This run uses the ASAP7 PDK with modified .lib files. The gates' delay, capacitance and power values were changed, so the results differ from those of the original ASAP7. The other PDK files (.lef, .gds, wire RC) are unchanged.

==> src/rtl/alu_pkg.sv <==
// Shared definitions for the ULA datapath units: default operand width and
// the serial adder's state encoding.
package alu_pkg;

  localparam int ALU_WIDTH = 8;

  localparam logic [1:0] ST_IDLE  = 2'd0;
  localparam logic [1:0] ST_SHIFT = 2'd1;
  localparam logic [1:0] ST_DONE  = 2'd2;

  typedef enum logic [1:0] {
    S_IDLE  = ST_IDLE,
    S_SHIFT = ST_SHIFT,
    S_DONE  = ST_DONE
  } sa_state_t;

endpackage

==> src/rtl/full_adder_cell.sv <==
// Single-bit full adder; the only arithmetic in the bit-serial adder.
module full_adder_cell (
  input  logic x,
  input  logic y,
  input  logic cin,
  output logic sum,
  output logic cout
);

  // Sum and carry of one bit position.
  always_comb begin
    sum  = x ^ y ^ cin;
    cout = (x & y) | (cin & (x ^ y));
  end

endmodule

==> src/rtl/serial_adder.sv <==
// Bit-serial unsigned adder: operands are latched on start, one sum bit is
// produced per clock from the LSB upwards, and done pulses for one cycle
// when the WIDTH+1-bit result (carry-out in the MSB) is final.
module serial_adder
  import alu_pkg::*;
#(
  parameter int WIDTH = ALU_WIDTH
) (
  input  logic             clk,
  input  logic             rst,
  input  logic             start,
  input  logic [WIDTH-1:0] a,
  input  logic [WIDTH-1:0] b,
  output logic             busy,
  output logic             done,
  output logic [WIDTH:0]   s
);

  // Counter is wide enough to index every bit of s directly.
  localparam int IDX_W = (WIDTH + 1 > 2) ? $clog2(WIDTH + 1) : 1;

  sa_state_t        state, state_n;
  logic [WIDTH-1:0] areg, breg;
  logic [IDX_W-1:0] cnt;
  logic             carry;
  logic             load, shift, last;
  logic             fa_sum, fa_cout;

  assign last = (cnt == IDX_W'(WIDTH - 1));

  full_adder_cell u_fa (
    .x    (areg[0]),
    .y    (breg[0]),
    .cin  (carry),
    .sum  (fa_sum),
    .cout (fa_cout)
  );

  // Next-state, status outputs and datapath strobes.
  always_comb begin
    state_n = state;
    busy    = 1'b0;
    done    = 1'b0;
    load    = 1'b0;
    shift   = 1'b0;
    case (state)
      S_IDLE: begin
        if (start) begin
          load    = 1'b1;
          state_n = S_SHIFT;
        end
      end
      S_SHIFT: begin
        busy  = 1'b1;
        shift = 1'b1;
        if (last) state_n = S_DONE;
      end
      S_DONE: begin
        done = 1'b1;
        // start here chains straight into the next addition
        if (start) begin
          load    = 1'b1;
          state_n = S_SHIFT;
        end else begin
          state_n = S_IDLE;
        end
      end
      default: state_n = S_IDLE;
    endcase
  end

  // State register, operand shifters, carry flop, bit counter and result.
  always_ff @(posedge clk) begin
    if (rst) begin
      state <= S_IDLE;
      areg  <= '0;
      breg  <= '0;
      carry <= 1'b0;
      cnt   <= '0;
      s     <= '0;
    end else begin
      state <= state_n;
      if (load) begin
        areg  <= a;
        breg  <= b;
        carry <= 1'b0;
        cnt   <= '0;
        s     <= '0;
      end else if (shift) begin
        areg   <= areg >> 1;
        breg   <= breg >> 1;
        carry  <= fa_cout;
        cnt    <= cnt + IDX_W'(1);
        s[cnt] <= fa_sum;
        if (last) s[WIDTH] <= fa_cout;
      end
    end
  end

endmodule

==> config.mk <==
export PLATFORM = asap7
export DESIGN_NAME = serial_adder
export DESIGN_NICKNAME = d
export VERILOG_FILES = /design/src/rtl/alu_pkg.sv /design/src/rtl/full_adder_cell.sv /design/src/rtl/serial_adder.sv
export SDC_FILE = /design/constraint.sdc
export NUM_CORES = 1
export LEC_CHECK = 0
export BUFFER_PORTS_ARGS = -buffer_cell BUFx2_ASAP7_75t_R
export CAP_MARGIN = 40
export CORE_ASPECT_RATIO = 1.1
export CORE_MARGIN = 1.5
export CORE_UTILIZATION = 55
export CORNER = WC
export CTS_CLUSTER_DIAMETER = 8
export DETAILED_ROUTE_END_ITERATION = 8
export GPL_TIMING_DRIVEN = 0
export PLACE_DENSITY = 0.79
export SLEW_MARGIN = 5
export SYNTH_ARGS = -nofsm -noshare
export SYNTH_HDL_FRONTEND = slang
export SYNTH_SLANG_ARGS = --single-unit
export WC_NLDM_LIB_FILES = /design/modified/asap7sc7p5t_AO_RVT_SS_nldm_211120.lib /design/modified/asap7sc7p5t_INVBUF_RVT_SS_nldm_220122.lib /design/modified/asap7sc7p5t_OA_RVT_SS_nldm_211120.lib /design/modified/asap7sc7p5t_SIMPLE_RVT_SS_nldm_211120.lib /design/modified/asap7sc7p5t_SEQ_RVT_SS_nldm_220123.lib
==> constraint.sdc <==
# times in ps, capacitances in fF
create_clock -name clk -period 570 [get_ports clk]
set_input_delay 0 -clock clk [delete_from_list [all_inputs] [get_ports clk]]
set_output_delay 0 -clock clk [all_outputs]
set_load 1 [all_outputs]
==> asap7_excerpts/config.mk <==
# Some lines of asap7/config.mk
# A value set with ?= is a default, which the design's own settings replace.
export DONT_USE_CELLS          = *x1p*_ASAP7* *xp*_ASAP7*
export DONT_USE_CELLS          += SDF* ICG*
export MIN_ROUTING_LAYER       ?= M2
export MIN_CLK_ROUTING_LAYER   ?= M4
export MAX_ROUTING_LAYER       ?= M7
==> asap7_excerpts/tech.lef <==
# Some lines of asap7/lef/asap7_tech_1x_201209.lef
LAYER M2
  TYPE ROUTING ;
  DIRECTION HORIZONTAL ;
  WIDTH 0.018 ;
  PITCH 0.045 0.036 ;
END M2
LAYER M3
  TYPE ROUTING ;
  DIRECTION VERTICAL ;
  PITCH 0.036 ;
  WIDTH 0.018 ;
END M3
LAYER M4
  TYPE ROUTING ;
  DIRECTION HORIZONTAL ;
  PITCH 0.048 ;
  WIDTH 0.024 ;
END M4
LAYER M5
  TYPE ROUTING ;
  DIRECTION VERTICAL ;
  PITCH 0.048 ;
  WIDTH 0.024 ;
END M5
LAYER M6
  TYPE ROUTING ;
  DIRECTION HORIZONTAL ;
  PITCH 0.064 ;
  WIDTH 0.032 ;
END M6
LAYER M7
  TYPE ROUTING ;
  DIRECTION VERTICAL ;
  PITCH 0.064 ;
  WIDTH 0.032 ;
  TYPE ROUTING ;
  DIRECTION VERTICAL ;
END M7
# Some lines of asap7/lef/asap7sc7p5t_28_R_1x_220121a.lef
SITE asap7sc7p5t
  CLASS CORE ;
  SIZE 0.054 BY 0.270 ;
END asap7sc7p5t
==> asap7_excerpts/setRC.tcl <==
# Some lines of asap7/setRC.tcl
# kohm/um and fF/um, for estimates until the routed wires are extracted.
set_layer_rc -layer M2 -resistance 4.62311E-02 -capacitance 1.84542E-01
set_layer_rc -layer M3 -resistance 3.63251E-02 -capacitance 1.53955E-01
set_layer_rc -layer M4 -resistance 2.03083E-02 -capacitance 1.89434E-01
set_layer_rc -layer M5 -resistance 1.93005E-02 -capacitance 1.71593E-01
set_layer_rc -layer M6 -resistance 1.18619E-02 -capacitance 1.76146E-01
set_layer_rc -layer M7 -resistance 1.25311E-02 -capacitance 1.47030E-01
set_wire_rc -signal -resistance 3.23151E-02 -capacitance 1.73323E-01
set_wire_rc -clock -resistance 5.13971E-02 -capacitance 1.44549E-01
==> asap7_excerpts/modified/cells.lib <==
/* modified .lib (not the original values) */
/* An excerpt, not the whole library; the values are the modified ones that the flow read. Cells:
   for some kinds of gate, the type with the most instances after synthesis (run 1). It also covers
   part of the worst setup path after synthesis (run 1). Delay tables are given for some arcs of
   that path, cut to the rows and columns near its slews and loads. Where several tables fit an
   arc's edges, the slowest sets its delay; tables that set no delay on this path are left out. The
   other tables are samples, cut to their first index points. All files have the units and
   conditions of the first. Everything else is left out. */
/* /design/modified/asap7sc7p5t_AO_RVT_SS_nldm_211120.lib (modified) */
library (asap7sc7p5t_AO_RVT_SS_nldm_211120) {
  delay_model : table_lookup;
  capacitive_load_unit (1,ff);
  leakage_power_unit : "1pW";
  time_unit : "1ps";
  voltage_unit : "1V";
  input_threshold_pct_fall : 50;
  input_threshold_pct_rise : 50;
  nom_voltage : 0.63;
  output_threshold_pct_fall : 50;
  output_threshold_pct_rise : 50;
  slew_lower_threshold_pct_fall : 10;
  slew_lower_threshold_pct_rise : 10;
  slew_upper_threshold_pct_fall : 90;
  slew_upper_threshold_pct_rise : 90;
  lu_table_template (delay_template_7x7_x1) {
    variable_1 : input_net_transition;
    variable_2 : total_output_net_capacitance;
  }
  cell (AO221x1_ASAP7_75t_R) {
    area : 0.1458;
    leakage_power () {
      value : 2468.71;
    }
    pin (Y) {
      direction : output;
      function : "(A1 * A2) + (B1 * B2) + (C)";
      timing () {
        related_pin : "A1";
        timing_sense : positive_unate;
        timing_type : combinational;
        cell_rise (delay_template_7x7_x1) {
          index_1 ("5, 10, 20");
          index_2 ("0.72, 1.44");
          values ( \
            "38.2719, 44.2744", \
            "39.7686, 45.7843", \
            "43.0398, 49.0475" \
          );
        }
      }
    }
    pin (A1) {
      direction : input;
      capacitance : 0.358467;
    }
    pin (A2) {
      direction : input;
      capacitance : 0.331828;
    }
    pin (B1) {
      direction : input;
      capacitance : 0.396598;
    }
    pin (B2) {
      direction : input;
      capacitance : 0.36987;
    }
    pin (C) {
      direction : input;
      capacitance : 0.367274;
    }
  }
}
/* /design/modified/asap7sc7p5t_INVBUF_RVT_SS_nldm_220122.lib (modified) */
library (asap7sc7p5t_INVBUF_RVT_SS_nldm_211120) {
  lu_table_template (delay_template_7x7_x1) {
    variable_1 : input_net_transition;
    variable_2 : total_output_net_capacitance;
  }
  power_lut_template (power_template_7x7_x1) {
    variable_1 : input_transition_time;
    variable_2 : total_output_net_capacitance;
  }
  cell (BUFx2_ASAP7_75t_R) {
    area : 0.0729;
    leakage_power () {
      value : 3432.34;
    }
    pin (Y) {
      direction : output;
      function : "A";
      internal_power () {
        related_pin : "A";
        rise_power (power_template_7x7_x1) {
          index_1 ("5, 10, 20");
          index_2 ("1.44, 2.88, 5.76");
          values ( \
            "0.18623, 0.194713, 0.201351", \
            "0.183656, 0.191854, 0.198563", \
            "0.177991, 0.184938, 0.192021" \
          );
        }
      }
    }
    pin (A) {
      direction : input;
      capacitance : 0.46598;
    }
  }
  cell (BUFx6f_ASAP7_75t_R) {
    area : 0.1458;
    pin (Y) {
      direction : output;
      function : "A";
      timing () {
        related_pin : "A";
        timing_sense : positive_unate;
        timing_type : combinational;
        cell_fall (delay_template_7x7_x1) {
          index_1 ("5, 10, 20");
          index_2 ("2.88, 5.76");
          values ( \
            "19.9195, 22.7941", \
            "21.5263, 24.3466", \
            "24.487, 27.3636" \
          );
        }
      }
    }
    pin (A) {
      direction : input;
      capacitance : 1.0297;
    }
  }
  cell (INVx1_ASAP7_75t_R) {
    area : 0.04374;
    leakage_power () {
      value : 1357.74;
    }
    pin (Y) {
      direction : output;
      function : "!A";
      timing () {
        related_pin : "A";
        timing_sense : negative_unate;
        timing_type : combinational;
        cell_fall (delay_template_7x7_x1) {
          index_1 ("40, 80, 160");
          index_2 ("1.44, 2.88");
          values ( \
            "30.5936, 41.5015", \
            "41.9314, 57.2361", \
            "57.0307, 78.1201" \
          );
        }
      }
    }
    pin (A) {
      direction : input;
      capacitance : 0.44565;
    }
  }
}
/* /design/modified/asap7sc7p5t_OA_RVT_SS_nldm_211120.lib (modified) */
library (asap7sc7p5t_OA_RVT_SS_nldm_211120) {
  lu_table_template (delay_template_7x7_x1) {
    variable_1 : input_net_transition;
    variable_2 : total_output_net_capacitance;
  }
  cell (OA211x2_ASAP7_75t_R) {
    area : 0.11664;
    leakage_power () {
      value : 3052.82;
    }
    pin (Y) {
      direction : output;
      function : "(A1 * B * C) + (A2 * B * C)";
      timing () {
        related_pin : "B";
        timing_sense : positive_unate;
        timing_type : combinational;
        when : "(A1 * A2 * C)";
        cell_fall (delay_template_7x7_x1) {
          index_1 ("10, 20");
          index_2 ("1.44, 2.88");
          values ( \
            "44.0388, 49.0813", \
            "46.6329, 51.6733" \
          );
        }
      }
    }
    pin (A1) {
      direction : input;
      capacitance : 0.312237;
    }
    pin (A2) {
      direction : input;
      capacitance : 0.332168;
    }
    pin (B) {
      direction : input;
      capacitance : 0.25181;
    }
    pin (C) {
      direction : input;
      capacitance : 0.258858;
    }
  }
}
/* /design/modified/asap7sc7p5t_SIMPLE_RVT_SS_nldm_211120.lib (modified) */
library (asap7sc7p5t_SIMPLE_RVT_SS_nldm_211120) {
  lu_table_template (delay_template_7x7_x1) {
    variable_1 : input_net_transition;
    variable_2 : total_output_net_capacitance;
  }
  power_lut_template (power_template_7x7_x1) {
    variable_1 : input_transition_time;
    variable_2 : total_output_net_capacitance;
  }
  cell (AND3x1_ASAP7_75t_R) {
    area : 0.08748;
    leakage_power () {
      value : 1809.36;
    }
    pin (Y) {
      direction : output;
      function : "(A * B * C)";
      timing () {
        related_pin : "A";
        timing_sense : positive_unate;
        timing_type : combinational;
        cell_rise (delay_template_7x7_x1) {
          index_1 ("5, 10, 20");
          index_2 ("0.72, 1.44");
          values ( \
            "34.952, 41.3103", \
            "36.2714, 42.5922", \
            "39.2956, 45.635" \
          );
        }
      }
    }
    pin (A) {
      direction : input;
      capacitance : 0.504775;
    }
    pin (B) {
      direction : input;
      capacitance : 0.470242;
    }
    pin (C) {
      direction : input;
      capacitance : 0.469516;
    }
  }
  cell (FAx1_ASAP7_75t_R) {
    area : 0.20412;
    leakage_power () {
      value : 5661.92;
    }
    pin (CON) {
      direction : output;
      function : "(!A * !B) + (!A * !CI) + (!B * !CI)";
    }
    pin (SN) {
      direction : output;
      function : "(A * B * !CI) + (A * !B * CI) + (!A * B * CI) + (!A * !B * !CI)";
      timing () {
        related_pin : "B";
        timing_sense : positive_unate;
        timing_type : combinational;
        when : "(A * !CI)";
        cell_rise (delay_template_7x7_x1) {
          index_1 ("20, 40");
          index_2 ("0.72, 1.44, 2.88");
          values ( \
            "48.7468, 67.0614, 102.949", \
            "54.5917, 72.8023, 108.686" \
          );
        }
      }
    }
    pin (A) {
      direction : input;
      capacitance : 1.47965;
    }
    pin (B) {
      direction : input;
      capacitance : 1.619;
    }
    pin (CI) {
      direction : input;
      capacitance : 1.22857;
    }
  }
  cell (NAND2x1_ASAP7_75t_R) {
    area : 0.08748;
    leakage_power () {
      value : 1693.03;
    }
    pin (Y) {
      direction : output;
      function : "(!A) + (!B)";
      timing () {
        related_pin : "A";
        timing_sense : negative_unate;
        timing_type : combinational;
        cell_rise (delay_template_7x7_x1) {
          index_1 ("5, 10, 20");
          index_2 ("0.72, 1.44, 2.88");
          values ( \
            "11.4731, 15.1111, 22.2337", \
            "12.7333, 16.4025, 23.5548", \
            "15.4449, 19.0918, 26.2442" \
          );
        }
      }
      internal_power () {
        related_pin : "B";
        rise_power (power_template_7x7_x1) {
          index_1 ("5, 10, 20");
          index_2 ("0.72, 1.44");
          values ( \
            "0.314313, 0.324144", \
            "0.301404, 0.313714", \
            "0.29138, 0.29802" \
          );
        }
      }
    }
    pin (A) {
      direction : input;
      capacitance : 0.665927;
    }
    pin (B) {
      direction : input;
      capacitance : 0.6656;
    }
  }
  cell (NOR2x1_ASAP7_75t_R) {
    area : 0.08748;
    leakage_power () {
      value : 2191.1;
    }
    pin (Y) {
      direction : output;
      function : "(!A * !B)";
      timing () {
        related_pin : "A";
        timing_sense : negative_unate;
        timing_type : combinational;
        cell_rise (delay_template_7x7_x1) {
          index_1 ("5, 10, 20");
          index_2 ("0.72, 1.44");
          values ( \
            "11.2952, 15.0618", \
            "12.6172, 16.4117", \
            "14.9058, 18.7287" \
          );
        }
      }
    }
    pin (A) {
      direction : input;
      capacitance : 0.883793;
    }
    pin (B) {
      direction : input;
      capacitance : 0.898315;
    }
  }
  cell (OR4x1_ASAP7_75t_R) {
    area : 0.10206;
    leakage_power () {
      value : 1756.02;
    }
    pin (Y) {
      direction : output;
      function : "(A) + (B) + (C) + (D)";
      timing () {
        related_pin : "C";
        timing_sense : positive_unate;
        timing_type : combinational;
        cell_fall (delay_template_7x7_x1) {
          index_1 ("40, 80, 160");
          index_2 ("0.72, 1.44, 2.88");
          values ( \
            "68.3736, 75.3058, 86.4273", \
            "75.4205, 82.467, 93.652", \
            "85.1993, 92.5748, 104.349" \
          );
        }
      }
    }
    pin (A) {
      direction : input;
      capacitance : 0.404411;
    }
    pin (B) {
      direction : input;
      capacitance : 0.372212;
    }
    pin (C) {
      direction : input;
      capacitance : 0.369273;
    }
    pin (D) {
      direction : input;
      capacitance : 0.383211;
    }
  }
  cell (XNOR2x2_ASAP7_75t_R) {
    area : 0.16038;
    leakage_power () {
      value : 3771.95;
    }
    pin (Y) {
      direction : output;
      function : "(A * B) + (!A * !B)";
      timing () {
        related_pin : "A";
        timing_sense : positive_unate;
        timing_type : combinational;
        when : "B";
        cell_rise (delay_template_7x7_x1) {
          index_1 ("5, 10, 20");
          index_2 ("1.44, 2.88, 5.76");
          values ( \
            "25.4585, 30.1568, 38.2748", \
            "26.515, 31.215, 39.3338", \
            "28.5974, 33.2888, 41.4101" \
          );
        }
      }
    }
    pin (A) {
      direction : input;
      capacitance : 0.775884;
    }
    pin (B) {
      direction : input;
      capacitance : 0.73856;
    }
  }
}
/* /design/modified/asap7sc7p5t_SEQ_RVT_SS_nldm_220123.lib (modified) */
library (asap7sc7p5t_SEQ_RVT_SS_nldm_220123) {
  lu_table_template (delay_template_7x7) {
    variable_1 : input_net_transition;
    variable_2 : total_output_net_capacitance;
  }
  power_lut_template (passive_power_template_7x1) {
    variable_1 : input_transition_time;
  }
  cell (DFFHQNx1_ASAP7_75t_R) {
    area : 0.2916;
    leakage_power () {
      value : 3872.34;
    }
    pin (QN) {
      direction : output;
      function : "IQN";
      timing () {
        related_pin : "CLK";
        timing_sense : non_unate;
        timing_type : rising_edge;
        cell_fall (delay_template_7x7) {
          index_1 ("5, 10, 20");
          index_2 ("0.72, 1.44, 2.88");
          values ( \
            "48.9497, 54.8486, 64.1339", \
            "50.2369, 56.1327, 65.4273", \
            "52.8062, 58.702, 67.9899" \
          );
        }
      }
    }
    pin (CLK) {
      direction : input;
      capacitance : 0.410907;
      internal_power () {
        when : "(!D * !QN)";
        fall_power (passive_power_template_7x1) {
          index_1 ("5, 10, 20");
          values ( \
            "0.514484, 0.512087, 0.507416" \
          );
        }
      }
    }
    pin (D) {
      direction : input;
      capacitance : 0.482748;
    }
    ff (IQN,IQNN) {
      clocked_on : "CLK";
      next_state : "!D";
    }
  }
}
(results with the modified .lib)
# After elaboration in Yosys (flattened, before gate mapping)
# Cells that the tools add are included.
# Widths: inputs -> output; s select.
# op_classes
n_reduce_logical	6
n_addsub	1
n_mux	16
eq_ne	5
magnitude_cmp	2
bitwise	5
# op_table
operator	count
$mux 8	4
$bwmux 9	1
$mux 1	7
$pmux 2 s3	1
$lt 4x5->1 const B	1
$add 4x1->4 const B	1
$demux 1 s4	1
$eq 4x3->1 const B	1
$ge 4x1->1 const B	1
$mux 2	2
$ne 2x2->1 const B	2
$reduce_or 2->1	2
$and 1x1->1	2
$eq 2x1->1 const B	1
$eq 2x2->1 const B	1
$logic_not 2->1	1
$reduce_and 2->1	1
$reduce_bool 2->1	1
$xor 1x1->1	2
$logic_and 1x1->1	1
$or 1x1->1	1
# totals
word_cells	41
output_inout_bits	11
input_bits	19
regBits	32

# Longest topological paths before layout
# Gate-level depths: netlist (run 1).
# depth
ltp_word	6
depth_mapped	7
mapped_depth_nobuf	6

# Hierarchy
# A second synthesis (run 1) with hierarchy kept.
# unflattened
cells_unflattened	188
area_unflattened_um2	23.780
# modules_own_cells
module	area_per_inst_um2	n_inst	cells_per_inst
serial_adder	23.401	1	185
full_adder_cell	0.379	1	3

# Worst setup path before layout (run 1)
# OpenSTA, ideal clock, no wires.
# synth_timing
path_type	reg-to-reg
from	register breg[0]
to	register s[5]
arrival_ps	332.3
stages_incl_launch_ff	7
period_less_slack_ps	337.7
setup_slack_ps	232.3
path_buffers	1
cell_sequence	DFFHQNx1 INVx1 FAx1 INVx1 OR4x1 OA211x2 BUFx6f
# synth_via
elab_chain_len	3
# synth_lines
element	line_no	rtl
start, declared	serial_adder.sv:23	logic [WIDTH-1:0] areg, breg;
start signal, assigned	serial_adder.sv:91	breg <= breg >> 1;
$xor 1x1->1 (2 in a row)	full_adder_cell.sv:12	sum = x ^ y ^ cin;
$bwmux 9	serial_adder.sv:94	s[cnt] <= fa_sum;
end signal, assigned by index	serial_adder.sv:94	
end signal, assigned by index	serial_adder.sv:95	if (last) s[WIDTH] <= fa_cout;
end, declared	serial_adder.sv:16	output logic [WIDTH:0] s
# Every way passes these cells.
# A chain may end at the register's enable or synchronous reset.

# Final worst setup path (run 1)
# layout_timing
from	register breg[0]
to	register s[6]
# Same word-level chain as after synthesis.

# Use of the excerpt's cells after synthesis (run 1)
# synth_cells_by_type
lib_cell	count	area_um2
DFFHQNx1	32	9.331
INVx1	26	1.137
BUFx2	23	1.677
NAND2x1	17	1.487
AND3x1	13	1.137
OA211x2	10	1.166
NOR2x1	10	0.875
AO221x1	8	1.166
OR4x1	8	0.816
BUFx6f	3	0.437
FAx1	1	0.204
XNOR2x2	1	0.160
other types (12)	42	4.359
all cells	194	23.955

# Cell delays on the worst setup path before layout (run 1)
# OpenSTA, ideal clock, no wires.
# synth_path_start
path_type	reg-to-reg
launch_clk_at_ps	0.0
# synth_arcs
lib_cell	pins	edges	in_slew_ps	output_load_fF	arc_delay_ps
DFFHQNx1	CLK to QN	rise to fall	0.0	1.33	52.7
INVx1	A to Y	fall to rise	27.4	1.62	30.9
FAx1	B to SN	rise to rise	39.4	1.16	65.6
INVx1	A to Y	rise to fall	69.0	2.61	50.3
OR4x1	C to Y	fall to fall	54.3	0.25	66.3
OA211x2	B to Y	fall to fall	19.6	1.03	45.1
BUFx6f	A to Y	fall to fall	18.1	0.48	21.5
# synth_path_end
arrival_ps	332.3
t_required_ps	564.6
setup_slack_ps	232.3

(results with the modified .lib)
==> results of run 1 <==
## worst max-delay path by stage
stage,startpoint,to,slack [ps]
floorplan,breg[0],s[5],232
global placement,breg[0],s[5],206
detailed placement,breg[0],s[6],208
CTS,breg[0],s[6],199
global route,breg[0],s[6],184
finish,breg[0],s[6],200
## per-layer routing
metal,track usage (%),vias up,share of wire [%]
M3,13.52,86,51
M5,2.131,0,3.7
M2,12.57,977,36
M6,0,0,0
M1,-,763,-
M4,2.193,21,8.6
M7,0,-,0
## worst min-delay path: cells and delay by family
kind,cells,cell delay [ps]
compound gates,1,33
buf+inv,1,20
simple gates,1,29
## cell usage after synthesis (4+ instances only)
cell	n
AO32x1	6
OR3x1	4
NAND2x1	17
AND3x1	13
AO221x1	8
INVx1	26
AO21x1	6
OR4x1	8
NOR2x1	10
AND2x2	5
OA21x2	7
BUFx2	23
DFFHQNx1	32
AOI21x1	8
OA211x2	10
## flip-flops by register name (all words and copies together) (netlist names)
| register | flops |
|---|---|
| state | 2 |
| carry | 1 |
| breg | 8 |
| areg | 8 |
| s | 9 |
| cnt | 4 |
## final cells by class
class | instances | share of cell area, %
multi-input combinational | 108 | 37.71
sequential | 32 | 31.34
timing repair buffer | 52 | 12.73
buffer | 26 | 7.101
tap | 50 | 4.897
inverter | 28 | 4.309
clock buffer | 5 | 1.224
clock inverter | 3 | 0.6856
## power breakdown
group,leakage (uW),internal [uW],switching [uW],total [uW]
registers,0.104,63.5,1.71,65.3
clock network,0.0140,11.3,17.3,28.7
logic,0.478,16.3,9.21,26.0
total,0.596,91.1,28.3,120
## logic make-up after synthesis
family          after synthesis
compound gates               47
xor+xnor                      1
fa+ha+maj                     1
buf+inv                      54
flops                        32
simple gates                 59
## stage by stage
stage | std cells | hold slack [ps] | setup WS [ps]
2_1_floorplan | 194 | 12.58 | 232.3
3_3_place_gp | 273 | 35.48 | 205.7
3_5_place_dp | 273 | 35.76 | 208.1
4_1_cts | 304 | 3.013 | 199.4
5_1_grt | 304 | 1.636 | 183.6
6_report | 304 | 2.551 | 200.4
==> impl.org, run 1 <==
** Cells and area
- Commonest non-fill, non-tap cell in the layout :: BUFx2
- After routing the design area is 29.77 um^2.
- Highest-count cells in the layout ignoring fill and taps :: 80 x BUFx2, 32 x DFFHQNx1, 26 x INVx1
- Registers take 9.331 um^2.
- FILL cells :: 239
- Area of the multi-input gates :: 11.23 um^2
- In the final layout, the share of cells above drive strength 1 is 44.49%.
- The repair_antennas step left the layout with diodes totalling 0.
- For this run, the share of the core covered by cells in the final layout is 70.41%.
- Compared with the post-synthesis result, the final layout area differs by 24.28%.
- NumNets Final :: 273

** STA
- Setup repair after global routing left no endpoint under its margin.
- Timing would allow up to 2706 MHz.
- At the pin with the least slew margin, the transition time is 112.1 ps.
- The worst path needs 369.6 ps of the cycle, external delays included.
- Adding up every negative setup slack in the final design gives 0 ps.
- Final-report setup violation count :: 0
- Period Utilization, post-route :: 64.84%
- Max Clock Skew :: 4.800 ps
- The number of pins exceeding their max-slew limit in the final report was 0.
- Endpoints failing hold :: 0
- Measured against its own limit, the worst slew margin works out to 64.97%.

** Die
- For this configuration, the core starts out at a cell density of 56.66%.
- Die footprint :: 92.19 um^2
- Core region area :: 42.28 um^2
- In this run the vertical extent of the chip is 9.921 um.
- Pin placement for this block handled 30 I/O pins.
- Total number of placement rows :: 25
- Die width :: 9.292 um

** Synthesis
- Dominant combinational cell family by area after synthesis :: compound AO/OA/AOI/OAI gates
- Adder and majority cell fraction of the synthesized area :: 0.8521%
- Portion of the post-synthesis area used by sequential elements :: 38.95%
- Post-synthesis instance area :: 23.96 um^2
- Share of flip-flops with an asynchronous set or reset after synthesis :: 0%
- Top-area cell type share of the netlist area :: 38.95%
- The synthesized netlist devotes 22.28% of its cell area to simple gates.
- Largest area contributor in the synthesized netlist :: DFFHQNx1
- Post-synth top flop :: DFFHQNx1
- Share of the synthesized area in compound gates (AO/OA/AOI/OAI) :: 23.07%
- Counting every net in the synthesized netlist gives 214.
- By area the synthesized netlist is led by DFFHQNx1 39%, BUFx2 7.0%, NAND2x1 6.2%.
- Xor-xnor portion of the synthesized cell area :: 0.6695%
- Synthesis handed over a netlist of 194 instances.
- Dividing the synthesized area by the synthesized cell count gives 0.1235 um^2.
- In this run, distinct cell masters in the synthesized netlist total 24.
- In this run, synthesis produced a sequential element count of 32.
- Number of synthesis warnings :: 1

** Clocking
- # H-tree levels :: 2
- Post-CTS clock slew at the launch and capture registers of the worst setup and hold paths :: 40 ps
- TritonCTS buffer count :: 5
- Counting every sink on the clock net gives 32.
- Total setup buffers inserted after CTS :: 0
- After clock tree synthesis, the repair step resized 0 gates.
- Clk Latency, worst-skew pair :: 62 ps
- Number of buffers added to fix hold violations after cts :: 23
- CTS placed an instance of BUFx2 at the clock tree root.
- TritonCTS clock tree :: built
- No sink is reached through more buffers than the 2 on the longest clock path.

** GRT
- The total overflow left after global routing is 0.
- The first global-routing pass estimated 756 um of wire.
- Maximum number of pins on one net before global-route repair :: 11
- Global routing used 6.300% of the available tracks.
- The via count of the first global-routing pass came to 1,775.

** Place
- Final Wtd Congestion :: 0.4985
- # port buffers :: 29
- In this run the cell area measured after placement is 27.53 um^2.
- Detailed placement ended at an HPWL of 311.5 um.

** Route
- In this run the remaining antenna-violating nets after routing total 0.
- After detailed routing, the total wire length is 455 um.
- After detailed routing, the number of remaining DRC violations is 0.
- Via count :: 1,847
- Detailed routing placed a total of 232 um of wire on M3.
- In the routed layout, each cell is associated on average with a via count of 6.076.
- For this block, wires on M2 add up to 165 um.
- The first TritonRoute pass finished after 4 iterations.
- M4 WL :: 39 um
- Drt initial violations :: 35
- Dividing the detail-routed wire length by the instance count gives 1.497 um.

** Worst setup path
- By startpoint and endpoint, the worst setup path is classified as flop to flop.
- Data arrival time at the worst-slack endpoint :: 430 ps
- The slowest stage of the critical path belongs to the cell FAx1.
- Cell repeated most along the worst path :: INVx1
- STA classifies the critical path startpoint as a flop.
- Largest incremental delay on the critical path :: 72 ps
- In this run the register-to-register setup slack is 200 ps.
- STA puts the critical path data required time at 630 ps.
- The worst setup path is captured at a flop.
- Counting buffers and inverters, the worst setup path is 6 cells deep.
- In this run the critical register-to-register path is launched from breg[0].
- Top fanout value on the critical path :: 8
- Broken down by cell family, the worst path's largest delay share belongs to buffers and inverters.
- Crit path buffers/inverters :: 3
- In this run the critical register-to-register path is captured at s[6].
- The critical path goes through INVx1 -> FAx1 -> INVx1 -> OR4x1 -> OA211x2 -> BUFx6f.
- The worst register-to-register path has a depth of 6.

** Job
- Count of maximum capacitance violations :: 0

** Hold path
- The startpoint identified for the worst hold timing path is b[7].
- Cell depth of the worst min-delay path :: 3
- The tightest min-delay check is of the primary input to flop type.
- End point of the most critical hold path :: breg[7]

** Status
- The flow ran to the end, and the final reports show no timing, DRC or antenna violations.

** Power
- The worst-case IR drop observed on VDD is 0.0009456 V.
- The analysis attributes to cell leakage a power of 0.5961 uW.
- Power Dens Cells :: 4029 mW/mm^2
- The design draws 119.9 uW.
Power figures use the tool's default switching activity.
==> inputs of run 2 (changes only) <==
==> constraint.sdc (replaced) <==
# times in ps, capacitances in fF
create_clock -name clk -period 380 [get_ports clk]
set_input_delay 0 -clock clk [delete_from_list [all_inputs] [get_ports clk]]
set_output_delay 0 -clock clk [all_outputs]
set_load 1 [all_outputs]
(results with the modified .lib)
==> run 2 against run 1 <==
Effect of this change: clock power rose by 49%; clock-buffer cell count did not move; final cell count did not move; sequential share of layout area barely moved; total power rose by 50%; critical endpoint unchanged; largest power group unchanged; highest routed layer unchanged.
==> impl.org, run 2 (synthesis gave the netlist of run 1 again) <==
** Cells and area
- Leading registers by flop count :: s x9, areg x8, breg x8
- FILL cells :: 240 (+0.42%)
- Number of standard cells in the layout, taps in and fillers out :: 304 (unchanged)
- The final design area excluding fillers was 29.79 um^2 (about the same).
- Highest-count cells in the layout ignoring fill and taps :: 80 x BUFx2, 32 x DFFHQNx1, 25 x INVx1
- The library cell used most frequently in the layout, excluding fill and tap cells, is BUFx2.
- Fraction of final layout cells sized beyond drive strength 1 :: 44.88% (+0.39 points)
- Largest register by flop count :: s
- The number of antenna diodes came to 0 (unchanged).
- Max FFs per register :: 9 (unchanged)
- Relative area change from synthesis to final layout :: 24.35% (about the same)
- The net total in the final layout came to 273 (unchanged).

** Power
- The sequential fraction of design power was 54.5% (about the same).
- The cell internal power dissipation came to 136.7 uW (+50%).
- Power Dens Cells :: 6031 mW/mm^2 (+50%)
- Switching power share of the total :: 23.58% (+0.024 points)
- The proportion of power drawn by the clock network was 23.9% (about the same).
- Peak supply drop :: 0.001400 V (+48%)
- Net Switching :: 42.36 uW (+50%)
- Leakage dissipation :: 0.5971 uW (+0.17%)
- The combinational fraction of design power is 21.6% (about the same).

** Route
- The number of antenna-violating nets in the routed design was 0 (unchanged).
- Routed WL per cell :: 1.493 um (-0.22%)
- The detailed-routing iteration count for the pre-antenna-repair pass came to 3 (-1).
- The overall routed net length came to 454 um (-0.22%).
- Via count :: 1,845 (-0.11%)
- The post-detailed-route via-to-cell ratio was 6.069 (-0.11%).
- The number of DRC violations after detailed routing is 0 (unchanged).
- Drt initial violations :: 42 (+20%)

** STA
- Peak clock frequency supported by timing :: 2767 MHz (+2.3%)
- The transition time at the pin with the least slew margin was 110.5 ps (-1.583 ps).
- The final clock skew is 5.101 ps (+0.3011 ps).
- The minimum clock period was 361.4 ps (-8.241 ps).
- The total negative setup slack is 0 ps (unchanged).
- Max-slew violations :: 0 (unchanged)
- Worst relative slew slack :: 65.47% (+0.49 points)
- The worst hold slack after final layout was 2.315 ps (-0.2363 ps).
- Endpoints failing hold :: 0 (unchanged)
- Final worst setup slack :: 18.65 ps (-181.8 ps)
- Setup repair after global routing left no endpoint under its margin.
- Period Utilization, post-route :: 95.09% (+30 points)
- Final-report setup violation count :: 0 (unchanged)

** Clocking
- The number of levels the H-tree was split into came to 2 (unchanged).
- The number of buffers created by CTS was 5 (unchanged).
- The insertion delay to the later sink of the worst-skew pair came to 61 ps (about the same).
- Buffer levels on the longest clock path :: 2 (unchanged)
- TritonCTS built the clock tree.
- The number of sinks handled by clock tree synthesis came to 32 (unchanged).
- The clock transition time at the flip-flop clock pins of the worst setup and hold paths was 40 ps (about the same).
- Root Driver :: BUFx2

** GRT
- The via count of the first global-routing pass came to 1,775 (unchanged).
- Maximum number of pins on one net before global-route repair :: 11 (unchanged)
- Remaining global-route overflow :: 0 (unchanged)
- Tot GR Track Use :: 6.300% (unchanged)
- The wire length of the first global-routing pass is 756 um (unchanged).

** Die
- Die footprint :: 92.19 um^2 (unchanged)
- The site row count was 25 (unchanged).
- The floorplan die width was 9.292 um (unchanged).
- Core region area :: 42.28 um^2 (unchanged)
- The height of the die came to 9.921 um (unchanged).
- The number of top-level pins is 30 (unchanged).
- The starting density of the core came to 56.66% (unchanged).

** Job
- Count of maximum capacitance violations :: 0 (unchanged)

** Status
- Run status :: finished, final reports clean

** Worst setup path
- Category of the critical setup timing path :: flop to flop
- The top fanout value on the critical path came to 8 (unchanged).
- Data arrival time at the worst-slack endpoint :: 422 ps (-8 ps)
- The slowest stage of the critical path belongs to the cell FAx1.
- Largest incremental delay on the critical path :: 82 ps (+10 ps)
- Traced cell by cell, the critical path runs through INVx1 -> FAx1 -> INVx2 -> OR4x1 -> OA211x2 -> BUFx6f.
- Type of element capturing the critical path :: flop
- Endpoint required time on the critical path :: 441 ps (-190 ps)
- STA classifies the critical path startpoint as a flop.

** Place
- Final Wtd Congestion :: 0.4985 (unchanged)
- The detailed placement HPWL is 311.5 um (unchanged).
- The cell area after placement is 27.53 um^2 (unchanged).
- The number of port buffers is 29 (unchanged).
- The placed cell count came to 273 (unchanged).
- The post-place setup slack is 18.12 ps (-190.0 ps).

** Hold path
- Hold WC Path Type :: primary input to flop
==> run 2: cell types whose count changed in the layout (fill, tap and decap cells not counted) <==
cell / change
INVx1: -1
INVx2: +1
==> run 2: critical path: cells and delay by family, from the launching register on <==
kind,cells,cell delay [ps]
flops,1,63
buf+inv,3,101
simple gates,1,68
compound gates,1,46
fa+ha+maj,1,82
==> run 2: metal layers <==
metal,routed length (um),track usage (%)
M7,0,0
M5,17,2.131
M4,37,2.193
M3,229,13.52
M6,0,0
M2,170,12.57
==> run 2: path summary, 6_finish.rpt <==
kind / startpoint / to / slack (ps) / depth (start not counted)
setup / recovery: breg[0] / s[6] / 19 / 6
hold / removal: b[7] / breg[7] / 2 / 3
setup reg to reg: breg[0] / s[6] / 19 / 6
hold reg to reg: breg[2] / breg[2] / 56 / 1
==> run 2: cell type report <==
class | instances | area, um^2 | share of cell area [%]
plain buffers | 26 | 2.114 | 7.097
clock buffers | 5 | 0.3645 | 1.224
clock inverters | 3 | 0.2041 | 0.6853
inverters | 28 | 1.298 | 4.356
multi-input cells | 108 | 11.23 | 37.69
flip-flops and latches | 32 | 9.331 | 31.33
well taps | 50 | 1.458 | 4.895
repair buffers | 52 | 3.791 | 12.73
==> run 2: power groups by stage <==
stage,registers [uW],clock network (uW),logic [uW]
4_1_cts,97.9,43.3,38.6
2_1_floorplan,101,0,27.6
5_1_grt,98.1,45.2,40.7
3_3_place_gp,101,0,33.8
3_5_place_dp,101,0,33.9
6_report,97.9,42.9,38.8
==> run 2: repair_timing <==
action	in CTS	in global routing
hold endpoints to repair	11	0
resized for setup	0	1
hold buffers	23	0
setup buffers	0	0
setup endpoints to repair	0	2
==> run 2: metrics by stage <==
| step | power (uW) | util (%) |
|---|---|---|
| 3_3_place_gp | 135.3 | 65.10 |
| 4_1_cts | 179.7 | 70.41 |
| 2_1_floorplan | 128.6 | - |
| 3_5_place_dp | 135.4 | 65.10 |
| 6_report | 179.7 | 70.45 |
| 5_1_grt | 184.0 | 70.45 |
==> inputs of run 3 (changes only) <==
--- a/config.mk
+++ b/config.mk
@@ -15,8 +15,11 @@
 export DETAILED_ROUTE_END_ITERATION = 8
 export GPL_TIMING_DRIVEN = 0
 export PLACE_DENSITY = 0.79
+export RECOVER_POWER = 100
 export SLEW_MARGIN = 5
 export SYNTH_ARGS = -nofsm -noshare
 export SYNTH_HDL_FRONTEND = slang
+export SYNTH_HIERARCHICAL = 1
+export SYNTH_MINIMUM_KEEP_SIZE = 0
 export SYNTH_SLANG_ARGS = --single-unit
 export WC_NLDM_LIB_FILES = /design/modified/asap7sc7p5t_AO_RVT_SS_nldm_211120.lib /design/modified/asap7sc7p5t_INVBUF_RVT_SS_nldm_220122.lib /design/modified/asap7sc7p5t_OA_RVT_SS_nldm_211120.lib /design/modified/asap7sc7p5t_SIMPLE_RVT_SS_nldm_211120.lib /design/modified/asap7sc7p5t_SEQ_RVT_SS_nldm_220123.lib
(results with the modified .lib)
==> run 3 against run 2 <==
Effect of this change: total power is 1.5% lower; sequential cell count stayed put; synthesized cell count is 3.1% lower; register-to-register slack better by 31 ps.
==> impl.org, run 3 <==
** Worst setup path
- The worst setup path is of the flop to flop kind.
- Type of element capturing the critical path :: flop
- The critical path's largest stage delay was 66 ps (-16 ps).
- Broken down by cell family, the worst path's largest delay share belongs to buffers and inverters.
- Cell repeated most along the worst path :: NOR2x1
- Crit path buffers/inverters :: 4 (+1)
- Data arrival time at the worst-slack endpoint :: 386 ps (-36 ps)
- Chain of cells forming the critical path :: BUFx6f -> INVx3 -> NAND2x1 -> BUFx3 -> INVx1 -> NOR2x1 -> AOI21x1 -> NOR2x1
- R2R Setup Slk :: 50 ps (+31 ps)
- Endpoint required time on the critical path :: 436 ps (-4 ps)
- The worst reg-to-reg path cell count came to 8 (+2).
- Startpoint of the worst register-to-register path :: state[0]
- The worst setup path is launched from a flop.
- The top fanout value on the critical path is 10 (+2).
- On the critical path, the stage with the largest delay is an instance of INVx1.
- Endpoint of the worst-slack reg-to-reg timing path :: areg[0]

** Power
- Clock power share :: 22.5% (-1.4 points)
- The cell internal power dissipation was 135.2 uW (-1.1%).
- The peak ir drop on the vdd network came to 0.001323 V (-5.5%).
- Fraction of power consumed by sequential logic :: 55.1% (+0.6 points)
- The power density over cell area is 5980 mW/mm^2 (-0.85%).
- The combinational fraction of design power came to 22.3% (+0.7 points).
- Leakage dissipation :: 0.5689 uW (-4.7%)
- Net Switching :: 41.18 uW (-2.8%)
- The switching fraction of total power came to 23.28% (-0.30 points).

** GRT
- Global-route wire length before repair :: 780 um (+3.2%)
- The overall global routing resource usage is 6.474% (+0.17 points).
- Remaining global-route overflow :: 0 (unchanged)
- The via count of the first global-routing pass came to 1,745 (-1.7%).
- Maximum number of pins on one net before global-route repair :: 11 (unchanged)

** Synthesis
- The post-synthesis register bit count is 32 (unchanged).
- The sequential-to-total area share from yosys stat was 39.24% (+0.29 points).
- DFFHQNx1 takes more of the synthesized area than any other cell.
- The netlist area before placement came to 23.78 um^2 (-0.73%).
- Library cell with the highest instance count after synthesis :: DFFHQNx1
- Top cells by instance count after synthesis :: 32 x DFFHQNx1, 24 x INVx1, 21 x NAND2x1, 14 x AOI21x1, 13 x BUFx2
- Among all flip-flop cells after synthesis, the most frequent one is DFFHQNx1.
- Number of synthesis warnings :: 33 (+32)
- The post-synthesis instance total was 188 (-3.1%).
- Synth area leaders :: DFFHQNx1 39%, NAND2x1 7.7%, AOI21x1 6.9%
- The mean cell area of the mapped netlist came to 0.1265 um^2 (+2.4%).
- Top-area cell type share of the netlist area :: 39.24% (+0.29 points)
- Net count after synthesis :: 208 (-2.8%)
- The count of cell types in the netlist came to 27 (+13%).
- The async set or reset register ratio after synthesis is 0% (unchanged).

** Clocking
- The number of sinks handled by clock tree synthesis came to 32 (unchanged).
- Post-CTS clock slew at the launch and capture registers of the worst setup and hold paths :: 39 ps (about the same)
- Clk Latency, worst-skew pair :: 61 ps (about the same)
- The maximum clock path buffer count is 2 (unchanged).
- The number of buffers created by CTS came to 5 (unchanged).
- TritonCTS clock tree :: built
- # H-tree levels :: 2 (unchanged)
- The tree is rooted in a BUFx2.

** Place
- Final Wtd Congestion :: 0.4791 (-3.9%)
- # port buffers :: 28 (-3.4%)
- Number of placed instances, taps included :: 266 (-2.6%)
- HPWL after detailed placement :: 343.2 um (+10%)

** Route
- The violation count after the first detailed-route iteration was 37 (-12%).
- DRT Pass-1 Iters :: 3 (unchanged)
- Post-DR vias/cell :: 6.076 (+0.12%)
- Routed WL per cell :: 1.520 um (+1.8%)
- Number of antenna-violating nets in the routed design :: 0 (unchanged)
- Total wire length :: 459 um (+1.1%)
- Via count :: 1,835 (-0.54%)
- The number of DRC violations after detailed routing came to 0 (unchanged).

** Cells and area
- Highest-count cells in the layout ignoring fill and taps :: 79 x BUFx2, 32 x DFFHQNx1, 28 x INVx1
- Max FFs per register :: 9 (unchanged)
- Number of antenna cells inserted :: 0 (unchanged)
- Relative area change from synthesis to final layout :: 24.40% (about the same)
- Fraction of final layout cells sized beyond drive strength 1 :: 42.46% (-2.4 points)
- Number of standard cells in the layout, taps in and fillers out :: 302 (-0.66%)
- Largest register by flop count :: s
- The net total in the final layout came to 271 (-0.73%).
- FILL cells :: 230 (-4.2%)
- The largest registers in the layout are s x9, areg x8, breg x8.
- Commonest non-fill, non-tap cell in the layout :: BUFx2

** Hold path
- End point of the most critical hold path :: areg[5]
- Launch instance of the worst min-delay path :: start
- Cell depth of the worst min-delay path :: 3 (unchanged)
- The worst hold path belongs to the class primary input to flop.

** Die
- The die area is 91.73 um^2 (-0.50%).
- The number of top-level pins is 30 (unchanged).
- The core box area came to 41.92 um^2 (-0.86%).
- The starting density of the core came to 56.73% (+0.076 points).
- Die width :: 9.269 um (-0.25%)
- Chip height :: 9.896 um (-0.25%)
- Total number of placement rows :: 25 (unchanged)

** STA
- Max-slew violations :: 0 (unchanged)
- Period Utilization, post-route :: 86.85% (-8.2 points)
- Final worst path period need :: 330.0 ps (-31.33 ps)
- Setup TNS :: 0 ps (unchanged)
- Endpoints failing hold :: 0 (unchanged)
- Least-Margin Pin Slew :: 121.6 ps (+11.13 ps)
- The headroom to the max-slew limit was 61.99% (-3.5 points).
- Peak clock frequency supported by timing :: 3030 MHz (+9.5%)
- Setup repair after global routing left no endpoint under its margin.
- The final clock skew came to 5.909 ps (+0.8081 ps).
- The final setup violation count is 0 (unchanged).

** Job
- The max-capacitance violation count came to 0 (unchanged).

** Status
- The run finished with clean final reports.
==> run 3: repair_timing <==
item,in CTS,in global routing
resized for setup,0,0
setup buffers,0,0
hold endpoints to repair,16,1
hold buffers,27,1
==> run 3: cell type report <==
class / count / area [um^2] / share of cell area (%)
buffer: 21 / 1.633 / 5.520
tap: 50 / 1.458 / 4.929
timing repair buffer: 56 / 4.082 / 13.80
sequential: 32 / 9.331 / 31.54
clock buffer: 5 / 0.3645 / 1.232
clock inverter: 3 / 0.1458 / 0.4929
multi-input combinational: 106 / 11.18 / 37.80
inverter: 29 / 1.385 / 4.682
==> run 3: stage by stage <==
| stage | setup slack (ps) | total power, uW | hold slack, ps | instance area (um^2) | util, % |
|---|---|---|---|---|---|
| 2_1_floorplan | 79.18 | 129.2 | 12.44 | 23.78 | - |
| 3_3_place_gp | 63.11 | 135.3 | 34.90 | 27.28 | 65.08 |
| 3_5_place_dp | 58.91 | 136.1 | 36.29 | 27.28 | 65.08 |
| 4_1_cts | 54.93 | 177.8 | 0.3553 | 29.76 | 70.99 |
| 5_1_grt | 29.39 | 181.4 | 1.625 | 29.58 | 70.57 |
| 6_report | 49.98 | 176.9 | 2.804 | 29.58 | 70.57 |
==> run 3: how the worst max path moves through the flow <==
| stage | depth (start not counted) | startpoint | endpoint |
|---|---|---|---|
| after detailed placement | 5 | areg[0] | s[8] |
| after CTS | 5 | areg[0] | s[8] |
| after global routing | 8 | state[0] | areg[0] |
| after floorplan | 5 | areg[0] | s[8] |
| final | 8 | state[0] | areg[0] |
| after global placement | 5 | areg[0] | s[8] |
==> run 3: layer usage <==
metal  vias to the layer above  track usage [%]  routed length (um)
M1                         753                -                   -
M2                         966            12.43                 159
M3                          96            14.10                 247
M4                          20            2.675                  36
M5                           0            2.055                  16
M6                           0                0                   0
M7                           -                0                   0
==> run 3: worst min-delay path: stages <==
cell	delay [ps]
BUFx2	25
AO221x1	43
AOI21x1	14
==> run 3: cells by family (layout without fill, tap and decap cells) <==
family,after synthesis,count (layout),share of synthesized area [%]
flops,32,32,39.24
fa+ha+maj,1,1,0.8584
xor+xnor,1,1,0.6744
compound gates,46,46,23.18
buf+inv,50,114,13.49
simple gates,58,58,22.56
==> run 3: power groups by stage <==
stage          clock, uW  combinational [uW]  sequential, uW
2_1_floorplan          0                28.5             101
3_3_place_gp           0                34.4             101
3_5_place_dp           0                35.1             101
4_1_cts             40.1                40.2            97.5
5_1_grt             42.3                41.3            97.7
6_report            39.8                39.5            97.6
